## config.mk

```make
export PLATFORM = asap7
export DESIGN_NAME = uart_tx_arbiter
export DESIGN_NICKNAME = d
export VERILOG_FILES = /design/src/rtl/uart_tx_arbiter.sv
export SDC_FILE = /design/constraint.sdc
export NUM_CORES = 1
export LEC_CHECK = 0
export ABC_AREA = 0
export BUFFER_PORTS_ARGS = -buffer_cell BUFx2_ASAP7_75t_R
export CAP_MARGIN = 20
export CORE_MARGIN = 2
export CORE_UTILIZATION = 61
export CORNER = TC
export CTS_CLUSTER_SIZE = 12
export DETAILED_ROUTE_END_ITERATION = 12
export PLACE_DENSITY_LB_ADDON = 0.15
export SETUP_SLACK_MARGIN = 30.0
export SLEW_MARGIN = 15
export SYNTH_ARGS = -nofsm -noshare
export SYNTH_HDL_FRONTEND = slang
export SYNTH_SLANG_ARGS = --single-unit
```

## constraint.sdc

```tcl
# times in ps, capacitances in fF
create_clock -name clk -period 470 [get_ports clk]
set_input_delay 0 -clock clk [delete_from_list [all_inputs] [get_ports clk]]
set_output_delay 0 -clock clk [all_outputs]
set_load 3 [all_outputs]
```

## src/rtl/uart_tx_arbiter.sv

```systemverilog
`default_nettype none
// ============================================================================
// Module      : uart_tx_arbiter
// Description : Two-port round-robin byte arbiter feeding an 8N1 UART transmitter.
// Revision    : 1.0 - initial release
// ============================================================================

module uart_tx_arbiter #(
  parameter int CLKS_PER_BIT = 16,
  parameter int DATA_W       = 8
) (
  input  logic              clk,
  input  logic              rst_n,
  input  logic              req0_valid,
  input  logic [DATA_W-1:0] req0_data,
  output logic              req0_ready,
  input  logic              req1_valid,
  input  logic [DATA_W-1:0] req1_data,
  output logic              req1_ready,
  output logic              uart_tx,
  output logic              busy,
  output logic              grant_id
);

  localparam int              CNT_W      = (CLKS_PER_BIT > 1) ? $clog2(CLKS_PER_BIT) : 1;
  localparam logic [CNT_W-1:0] C_CNT_LAST = CNT_W'(CLKS_PER_BIT - 1);
  localparam logic [2:0]       C_IDX_LAST = 3'(DATA_W - 1);

  typedef enum logic [1:0] {
    S_IDLE  = 2'd0,
    S_START = 2'd1,
    S_DATA  = 2'd2,
    S_STOP  = 2'd3
  } state_t;

  state_t             r_state;
  state_t             w_state_nxt;
  logic [CNT_W-1:0]   r_baud_cnt;
  logic [CNT_W-1:0]   w_baud_cnt_nxt;
  logic [2:0]         r_bit_idx;
  logic [2:0]         w_bit_idx_nxt;
  logic [DATA_W-1:0]  r_shift;
  logic [DATA_W-1:0]  w_shift_nxt;
  logic               r_tx;
  logic               w_tx_nxt;
  logic               r_busy;
  logic               r_grant_id;
  logic               w_grant_id_nxt;
  logic               r_last_grant;
  logic               w_last_grant_nxt;
  logic               w_winner;
  logic               w_accept;
  logic               w_bit_done;

  // On a tie the port that did not win last time goes first.
  always_comb begin
    w_winner = 1'b0;
    if (req0_valid && req1_valid) begin
      w_winner = ~r_last_grant;
    end else if (req1_valid) begin
      w_winner = 1'b1;
    end
  end

  assign req0_ready = (r_state == S_IDLE) & req0_valid & ~w_winner;
  assign req1_ready = (r_state == S_IDLE) & req1_valid &  w_winner;
  assign w_accept   = req0_ready | req1_ready;
  assign w_bit_done = (r_baud_cnt == C_CNT_LAST);

  always_comb begin
    w_state_nxt      = r_state;
    w_baud_cnt_nxt   = r_baud_cnt;
    w_bit_idx_nxt    = r_bit_idx;
    w_shift_nxt      = r_shift;
    w_tx_nxt         = r_tx;
    w_grant_id_nxt   = r_grant_id;
    w_last_grant_nxt = r_last_grant;

    case (r_state)
      S_IDLE: begin
        w_tx_nxt = 1'b1;
        if (w_accept) begin
          w_state_nxt      = S_START;
          w_baud_cnt_nxt   = '0;
          w_bit_idx_nxt    = 3'd0;
          w_shift_nxt      = w_winner ? req1_data : req0_data;
          w_tx_nxt         = 1'b0;
          w_grant_id_nxt   = w_winner;
          w_last_grant_nxt = w_winner;
        end
      end

      S_START: begin
        if (w_bit_done) begin
          w_state_nxt    = S_DATA;
          w_baud_cnt_nxt = '0;
          w_bit_idx_nxt  = 3'd0;
          w_tx_nxt       = r_shift[0];
        end else begin
          w_baud_cnt_nxt = r_baud_cnt + 1'b1;
        end
      end

      S_DATA: begin
        if (w_bit_done) begin
          w_baud_cnt_nxt = '0;
          w_shift_nxt    = r_shift >> 1;
          if (r_bit_idx == C_IDX_LAST) begin
            w_state_nxt = S_STOP;
            w_tx_nxt    = 1'b1;
          end else begin
            // r_shift[1] is the bit that becomes LSB after this shift.
            w_bit_idx_nxt = r_bit_idx + 3'd1;
            w_tx_nxt      = r_shift[1];
          end
        end else begin
          w_baud_cnt_nxt = r_baud_cnt + 1'b1;
        end
      end

      S_STOP: begin
        w_tx_nxt = 1'b1;
        if (w_bit_done) begin
          w_state_nxt    = S_IDLE;
          w_baud_cnt_nxt = '0;
        end else begin
          w_baud_cnt_nxt = r_baud_cnt + 1'b1;
        end
      end

      default: begin
        w_state_nxt = S_IDLE;
        w_tx_nxt    = 1'b1;
      end
    endcase
  end

  always_ff @(posedge clk or negedge rst_n) begin
    if (!rst_n) begin
      r_state      <= S_IDLE;
      r_baud_cnt   <= '0;
      r_bit_idx    <= 3'd0;
      r_shift      <= '0;
      r_tx         <= 1'b1;
      r_busy       <= 1'b0;
      r_grant_id   <= 1'b0;
      r_last_grant <= 1'b1;
    end else begin
      r_state      <= w_state_nxt;
      r_baud_cnt   <= w_baud_cnt_nxt;
      r_bit_idx    <= w_bit_idx_nxt;
      r_shift      <= w_shift_nxt;
      r_tx         <= w_tx_nxt;
      r_busy       <= (w_state_nxt != S_IDLE);
      r_grant_id   <= w_grant_id_nxt;
      r_last_grant <= w_last_grant_nxt;
    end
  end

  assign uart_tx  = r_tx;
  assign busy     = r_busy;
  assign grant_id = r_grant_id;

endmodule

`default_nettype wire

```

==> results of run 1 <==
-- registers in the layout (all words and copies together) (netlist names) --
name / flops
r_shift: 8
r_last_grant: 1
busy: 1
grant_id: 1
uart_tx: 1
r_bit_idx: 3
r_state: 2
r_baud_cnt: 4
-- placed cells by master, fill, tap and decap left out --
master	count
NOR2x1	4
AND2x2	4
OR4x1	2
OAI21x1	9
INVx1	12
OR5x1	2
OA21x2	3
XNOR2x2	2
AND3x1	10
DFFASRHQNx1	21
OR2x2	1
AO221x1	3
TIEHIx1	21
AOI21x1	9
NOR3x1	2
AO21x1	6
BUFx2	48
OA211x2	11
AOI221x1	6
OAI22x1	3
NAND2x1	5
AO31x2	1
OR3x1	5
-- per-layer routing --
layer	up-vias	wire length, um
M7	-	0
M6	0	0
M5	0	8
M4	14	59
M3	134	202
M2	819	136
M1	578	-
-- stage by stage --
step / utilization (%) / worst slack (ps)
floorplan: - / 186
global placement: 74.1 / 168
detailed placement: 74.1 / 164
CTS: 79.9 / 163
global route: 79.9 / 155
finish: 79.9 / 161
-- power groups by stage --
stage	logic [uW]	registers (uW)	clock network (uW)
2_1_floorplan	116	103	0
3_3_place_gp	114	115	0
3_5_place_dp	117	116	0
4_1_cts	120	114	24.2
5_1_grt	126	117	26.1
6_report	121	115	24.6
-- cells by family after synthesis --
logic type | count (synthesis) | share of synthesized area, %
AOI/OAI and AO/OA | 51 | 33.4
xor gates and xnor gates | 2 | 1.64
buffers and inverters | 21 | 7.36
DFF | 21 | 40.6
other | 1 | 0.223
and+or+nand+nor | 35 | 16.8
-- cell type report --
cell class	instances	area, sq um
Timing Repair Buffer	44	3.21
Clock buffer	4	0.292
Tie cell	21	0.919
Tap cell	40	1.17
Sequential cell	21	7.96
Fill cell	142	6.09
Multi-Input combinational cell	88	10.2
Inverter	12	0.525
-- final timing paths --
kind,from,end,cells past startpoint
setup / recovery,r_baud_cnt[0],r_bit_idx[1],4
hold / removal,rst_n,r_shift[6],4
setup reg to reg,r_baud_cnt[0],r_bit_idx[1],4
hold reg to reg,r_shift[7],r_shift[7],1
max in group asynchronous,rst_n,r_last_grant,4
min in group clk,req1_data[1],r_shift[1],4
-- synth_stat cells --
cell          n
AO31x2        1
OR4x1         2
OA211x2      11
OA21x2        3
TIEHIx1       1
OR2x2         1
NAND2x1       5
AOI221x1      6
OR5x1         2
OR3x1         5
BUFx6f        2
BUFx4         1
AND3x1       10
AND2x2        4
NOR2x1        4
AO221x1       3
OAI22x1       3
AO21x1        6
INVx1        12
NOR3x1        2
XNOR2x2       2
BUFx2         4
BUFx4f        2
OAI21x1       9
AOI21x1       9
DFFASRHQNx1  21
-- worst max-delay path, cell delays in order (launching register included) --
cell         delay (ps)
DFFASRHQNx1          86
OR4x1                74
OR3x1                62
OR5x1                58
OAI21x1              10
==> results.json, run 1 <==
{
  "status": "finished clean",
  "ys_seq_elements": 21,
  "cts-root-buf": "BUFx2",
  "rsz0062_at_grt": "false",
  "critPathRequiredTime_ps": 499,
  "fmax_ghz": 3.24,
  "numCtsBuffers": 3,
  "cts_setup_buffers": 0,
  "yosysTopAreaCell": "DFFASRHQNx1",
  "period_share_pct": 65.7,
  "drive_above_1_share_pct": 36.8,
  "first_global_vias": 1399,
  "clk_path_buf_depth": 2,
  "peakVddDrop_v": 0.00858,
  "power.internal_uw": 151,
  "fp.dieW_um": 9.67,
  "maxCapViolCount": 0,
  "drt-initial-drc-count": 30,
  "power_uw": 260,
  "power_frac_seq_pct": 44.0,
  "p_leak_uw": 0.0152,
  "grt_max_degree": 22,
  "fp-row-count": 20,
  "yosysSeqAreaShare_pct": 40.6,
  "path_max_fanout": 10,
  "avgSynthCellArea_sq_um": 0.150,
  "finish.instance_area_sq_um": 24.2,
  "hp-class": "input port to asynchronous set/reset pin",
  "gp_congestion": 0.515,
  "grt_pass1_wl_um": 663,
  "routedWlPerCell_um": 1.77,
  "grt_use_total_pct": 5.54,
  "drt-pass1-iter-count": 4,
  "grt_use_m2_pct": 12.6,
  "cts_tree": "built",
  "dp_hpwl_um": 309,
  "vias": 1545,
  "post_cts_resized": 0,
  "placed_area_sq_um": 22.5,
  "p_sw_share_pct": 42.2,
  "nets": 211,
  "p_switching_uw": 110,
  "wl_um": 406,
  "drc": 0,
  "clkSlewWorstSetupHoldPaths_ps": 37,
  "worstSetupEndpointType": "flip-flop",
  "tightest_slew_ps": 132,
  "grt_use_m4_pct": 2.50,
  "syn_inst": 131,
  "fin_tns_setup_ps": 0,
  "diodes": 0,
  "fin_skew_ps": 4.73,
  "slew_headroom_pct": 58.8,
  "ios": 25,
  "finalHoldViolations": 0,
  "dpl.cell_count": 206,
  "power_density_nw_per_um2": 10700,
  "fp.coreArea_sq_um": 30.3,
  "critical_path_class": "flip-flop to flip-flop",
  "syn_to_final_growth_pct": 23.6,
  "setup-violations-final": 0,
  "worstSetupStartpointType": "flip-flop",
  "syn-cell-area_sq_um": 19.6,
  "netlist_top_cells_area": "DFFASRHQNx1 41%, OA211x2 6.5%, AOI221x1 6.2%",
  "p_clk_share_pct": 9.4,
  "ff2ff_setup_slack_ps": 161,
  "cts-htree-levels": 1,
  "cts_num_sinks": 21,
  "critical_path_arrival_ps": 337,
  "drtAntennaViolNets": 0,
  "m3_usage_pct": 10.8,
  "period_minus_slack_ps": 309,
  "yosysTopAreaCellShare_pct": 40.6,
  "yosysWarnings": 1,
  "fin_cells": 230,
  "start_util_pct": 64.7,
  "slew_violations": 0,
  "insertion_delay_ps": 47,
  "p_comb_share_pct": 46.5,
  "die_height_um": 9.67,
  "route.detailed.vias_per_inst": 6.72,
  "dieArea_sq_um": 93.5,
  "numPortBuffers": 24,
  "top_usage_layer": "M2",
  "cts_hold_buf": 20,
  "whs_ps": 3.93,
  "grt_remaining_overflow": 0,
  "synth_cell_types": 26
}
Note: power is estimated with default switching activity, not from simulation.
==> run 2: changes to the inputs <==
- CORE_UTILIZATION: 61 -> 51
- clock period: 470 -> 265 ps (I/O delays scaled with it)
==> results.json, run 2 (same netlist as run 1, synthesis figures left out) <==
{
  "status": "finished clean",
  "grt_max_degree": 22,
  "layout_commonest_cell": "BUFx2",
  "hold_depth": 4,
  "rsz0062_at_grt": "true",
  "fp.coreArea_sq_um": 36.2,
  "largest_reg_flops": 8,
  "final_cell_mix": "46 x BUFx2, 28 x BUFx3, 21 x DFFASRHQNx1, 21 x TIEHIx1",
  "hp-class": "input port to flip-flop",
  "top_usage_layer": "M3",
  "period_share_pct": 89.7,
  "numPortBuffers": 24,
  "nFillCells": 181,
  "grt_use_m2_pct": 11.0,
  "slew_violations": 0,
  "nets": 243,
  "cts_num_sinks": 21,
  "cts-htree-levels": 1,
  "critical_path_class": "flip-flop to flip-flop",
  "die_height_um": 10.2,
  "largest_registers": "r_shift x8, r_baud_cnt x4, r_bit_idx x3",
  "finalHoldViolations": 0,
  "critPathTopFamily": "compound AO/OA/AOI/OAI gates",
  "maxCapViolCount": 0,
  "hold_end": "r_shift[1]",
  "fin_skew_ps": 4.31,
  "critPathBufInv": 0,
  "ff2ff_setup_slack_ps": 27,
  "cts-root-buf": "BUFx2",
  "grt_pass1_wl_um": 730,
  "ios": 25,
  "clk_path_buf_depth": 2,
  "placed_area_sq_um": 23.9,
  "finish.instance_area_sq_um": 27.9,
  "dpl.cell_count": 225,
  "worstSetupEndpointType": "flip-flop",
  "power_density_nw_per_um2": 20100,
  "crit_path_frequent_cell": "OA211x2",
  "m3_usage_pct": 11.5,
  "fp-row-count": 22,
  "fmax_ghz": 4.21,
  "route.detailed.vias_per_inst": 6.38,
  "first_global_vias": 1593,
  "critical_path_arrival_ps": 269,
  "post-route-util_pct": 77.0,
  "peakVddDrop_v": 0.00673,
  "crit_slowest_cell": "DFFASRHQNx1",
  "drc": 0,
  "cp_cell_sequence": "OA211x2, OR2x2, OA211x2, AOI21x1",
  "cts_tree": "built",
  "tightest_slew_ps": 94.5,
  "fin_cells": 266,
  "gp_congestion": 0.514,
  "dp_hpwl_um": 335,
  "syn_to_final_growth_pct": 42.4,
  "vias": 1698,
  "drt-pass1-iter-count": 4,
  "r2r-start": "r_state[1]",
  "slew_headroom_pct": 70.5,
  "critPathRequiredTime_ps": 296,
  "wl_um": 469,
  "numCtsBuffers": 3,
  "routedWlPerCell_um": 1.76,
  "fp.dieW_um": 10.2,
  "hold_path.startpoint": "req1_data[1]",
  "drt-initial-drc-count": 32,
  "diodes": 0,
  "dieArea_sq_um": 104,
  "setup-violations-final": 0,
  "grt_use_m4_pct": 2.27,
  "reg2reg_to": "uart_tx",
  "regMostFlops": "r_shift",
  "worstSetupStartpointType": "flip-flop",
  "p_leak_uw": 0.0212,
  "insertion_delay_ps": 48,
  "reg2reg_depth": 4,
  "max_stage_delay_ps": 88,
  "grt_remaining_overflow": 0,
  "path_max_fanout": 5,
  "start_util_pct": 54.1,
  "drive_above_1_share_pct": 47.3,
  "clkSlewWorstSetupHoldPaths_ps": 37,
  "drtAntennaViolNets": 0,
  "grt_use_total_pct": 5.50,
  "period_minus_slack_ps": 238
}
[run 2: cell count changes in the layout (fill, tap and decap cells not counted), sizes merged]
cell / before / now
BUF: 48 / 79
OAI21: 9 / 10
[run 2: per-stage QoR]
step / setup WS, ps / hold WS [ps] / TNS, ps / total power (uW)
finish: 27.3 / 2.96 / 0 / 562
global route: 23.9 / 3.35 / 0 / 579
CTS: 24.6 / 0.968 / 0 / 521
detailed placement: 16.9 / 17.4 / 0 / 448
global placement: 23.4 / 17.7 / 0 / 441
floorplan: -17.7 / -26.7 / -35.1 / 388
[run 2: metal layers]
metal / vias to the layer above / part of all wire [%] / wire [um]
M1: 644 / - / -
M2: 924 / 32 / 152
M3: 117 / 52 / 243
M4: 13 / 12 / 56
M5: 0 / 3.4 / 16
M6: 0 / 0 / 0
M7: - / 0 / 0
[run 2: timing repair]
| item | 4_1_cts | 5_1_grt |
|---|---|---|
| endpoints found under the hold margin | 30 | 0 |
| cloned | 1 | 0 |
| pin swaps | 1 | 7 |
| endpoints found under the setup margin | 12 | 13 |
| setup buffers | 7 | 9 |
| hold buffers | 20 | 0 |
| resized for setup | 5 | 9 |
[run 2: cell type report]
type | count | area [sq um] | share of cell area [%]
Clock buffer | 4 | 0.292 | 1.04
Timing Repair Buffer | 75 | 6.24 | 22.3
Sequential cell | 21 | 7.96 | 28.5
Tap cell | 44 | 1.28 | 4.60
Tie cell | 21 | 0.919 | 3.29
Inverter | 12 | 0.539 | 1.93
Multi-Input combinational cell | 89 | 10.7 | 38.3
[run 2: how the worst max path moves through the flow]
stage | startpoint | to | slack, ps | cells past startpoint
after floorplan | r_baud_cnt[0] | r_bit_idx[2] | -18 | 6
after global placement | r_state[1] | r_shift[0] | 23 | 5
after detailed placement | r_state[1] | r_shift[0] | 17 | 5
after CTS | r_state[0] | req1_ready | 25 | 5
after global routing | r_state[1] | uart_tx | 24 | 6
final | r_state[1] | uart_tx | 27 | 4
[run 2: worst register-to-register path, stage by stage, from the launching register on]
cell and delay (ps):
DFFASRHQNx1 88, OA211x2 55, OR2x2 28, OA211x2 37, AOI21x1 13
[run 2: where the power goes]
| part | leakage [uW] | internal (uW) | switching, uW |
|---|---|---|---|
| registers | 0.00370 | 148 | 31.8 |
| clock network | 0.000273 | 15.5 | 29.1 |
| logic | 0.0172 | 178 | 161 |
| total | 0.0212 | 341 | 221 |
==> run 3: changes to the inputs <==
- CORE_MARGIN: 2 -> not set
- PLACE_DENSITY: not set -> 0.87
- PLACE_DENSITY_LB_ADDON: 0.15 -> not set
- SETUP_SLACK_MARGIN: 30.0 -> 40.0
==> results.json, run 3 (same netlist as run 1, synthesis figures left out) <==
{
  "status": "finished, violations left",
  "failed_checks": "hold timing",
  "die_height_um": 8.20,
  "cts_tree": "built",
  "routedWlPerCell_um": 2.17,
  "critical_path_arrival_ps": 273,
  "cts-root-buf": "BUFx2",
  "worstSetupStartpointType": "flip-flop",
  "slew_headroom_pct": 69.4,
  "crit_end": "r_shift[4]",
  "critPathLaunch": "r_baud_cnt[2]",
  "p_leak_uw": 0.0200,
  "wl_um": 564,
  "drt-initial-drc-count": 37,
  "wl_m2_um": 163,
  "grt_use_total_pct": 8.85,
  "dp_hpwl_um": 301,
  "maxCapViolCount": 0,
  "finalHoldViolations": 1,
  "post-route-worst-setup-slack_ps": 23.4,
  "fp.coreArea_sq_um": 36.6,
  "hp-class": "input port to flip-flop",
  "period_minus_slack_ps": 242,
  "worstSetupEndpointType": "flip-flop",
  "route.m4.wl_um": 78,
  "fp-row-count": 22,
  "drtAntennaViolNets": 0,
  "grt_pass1_wl_um": 754,
  "drc": 0,
  "r2r-start": "r_baud_cnt[2]",
  "fp.dieW_um": 8.20,
  "power_uw": 555,
  "grt_max_degree": 22,
  "final_cell_mix": "45 x BUFx2, 25 x BUFx3, 21 x DFFASRHQNx1, 21 x TIEHIx1, 12 x INVx1",
  "tightest_slew_ps": 97.8,
  "route.detailed.vias_per_inst": 7.01,
  "cts-htree-levels": 1,
  "post-route-util_pct": 74.3,
  "power_density_nw_per_um2": 20400,
  "finish.instance_area_sq_um": 27.2,
  "placed_area_sq_um": 23.9,
  "fmax_ghz": 4.14,
  "grt_remaining_overflow": 0,
  "dpl_worst_slack_ps": 22.4,
  "layout_commonest_cell": "BUFx2",
  "numCtsBuffers": 3,
  "fin_tns_setup_ps": 0,
  "regMostFlops": "r_shift",
  "first_global_vias": 1631,
  "setup-violations-final": 0,
  "insertion_delay_ps": 50,
  "peakVddDrop_v": 0.00756,
  "ios": 25,
  "nets": 237,
  "drive_above_1_share_pct": 45.4,
  "rsz0062_at_grt": "true",
  "period_share_pct": 91.2,
  "start_util_pct": 53.6,
  "numPortBuffers": 24,
  "wl_m3_um": 298,
  "vias": 1823,
  "fin_skew_ps": 4.84,
  "top_layer": "M5",
  "largest_registers": "r_shift x8, r_baud_cnt x4, r_bit_idx x3",
  "nFillCells": 152,
  "whs_ps": -0.673,
  "largest_reg_flops": 8,
  "drt-pass1-iter-count": 4,
  "gp_congestion": 0.531,
  "clk_path_buf_depth": 2,
  "reg2reg_depth": 5,
  "clkSlewWorstSetupHoldPaths_ps": 38,
  "path_max_fanout": 8,
  "diodes": 0,
  "reg2reg_to": "r_shift[4]",
  "ff2ff_setup_slack_ps": 23,
  "critical_path_class": "flip-flop to flip-flop",
  "dieArea_sq_um": 67.2,
  "cts_num_sinks": 21,
  "syn_to_final_growth_pct": 38.5,
  "slew_violations": 0,
  "critPathRequiredTime_ps": 297
}
[run 3: cell count changes in the layout (fill, tap and decap cells not counted), sizes merged]
| cell | previous run | this run |
|---|---|---|
| BUF | 79 | 73 |
[run 3: layout make-up]
cell class	instances	area [sq um]	share of cell area [%]
tap	44	1.28	4.72
multi-input combinational	89	10.6	38.9
timing repair buffer	69	5.61	20.7
clock buffer	4	0.292	1.07
sequential	21	7.96	29.3
inverter	12	0.525	1.93
tie	21	0.919	3.38
[run 3: timing repair]
item                                   CTS  global route
gates resized for setup                  3             6
pin swaps                                5             2
hold buffers                            19             0
setup endpoints to repair               13            15
setup buffers                            8             3
cloned                                   1             0
endpoints found under the hold margin   29             0
[run 3: worst min path at each step]
stage	from	to	slack, ps	cells past startpoint
after floorplan	rst_n	r_last_grant	-27	0
after global placement	rst_n	r_bit_idx[1]	17	1
after detailed placement	rst_n	r_bit_idx[2]	17	1
after CTS	req0_valid	r_bit_idx[0]	0.7	4
after global routing	req1_data[6]	r_shift[6]	-1	4
final	req1_data[6]	r_shift[6]	-0.7	4
[run 3: stage by stage]
stage / cells / hold WS, ps
6_report: 260 / -0.673
5_1_grt: 260 / -1.09
4_1_cts: 257 / 0.676
3_5_place_dp: 225 / 17.2
3_3_place_gp: 225 / 17.2
2_1_floorplan: 151 / -26.7
[run 3: routing by layer]
metal / track usage (%) / vias up
M1: - / 632
M2: 17.3 / 975
M3: 19.3 / 194
M5: 3.54 / 0
M4: 3.07 / 22
M6: 0 / 0
M7: 0 / -
[run 3: worst max-delay path, stage by stage, from the launching register on]
cell and delay, ps:
DFFASRHQNx1 70, OR4x1 48, OR3x1 40, BUFx6f 26, AND3x1 21, AOI221x1 16
[run 3: where the power goes]
group          switching, uW  total [uW]  internal, uW
logic                    170         329           159
clock network           30.1        45.5          15.4
registers               32.0         180           148
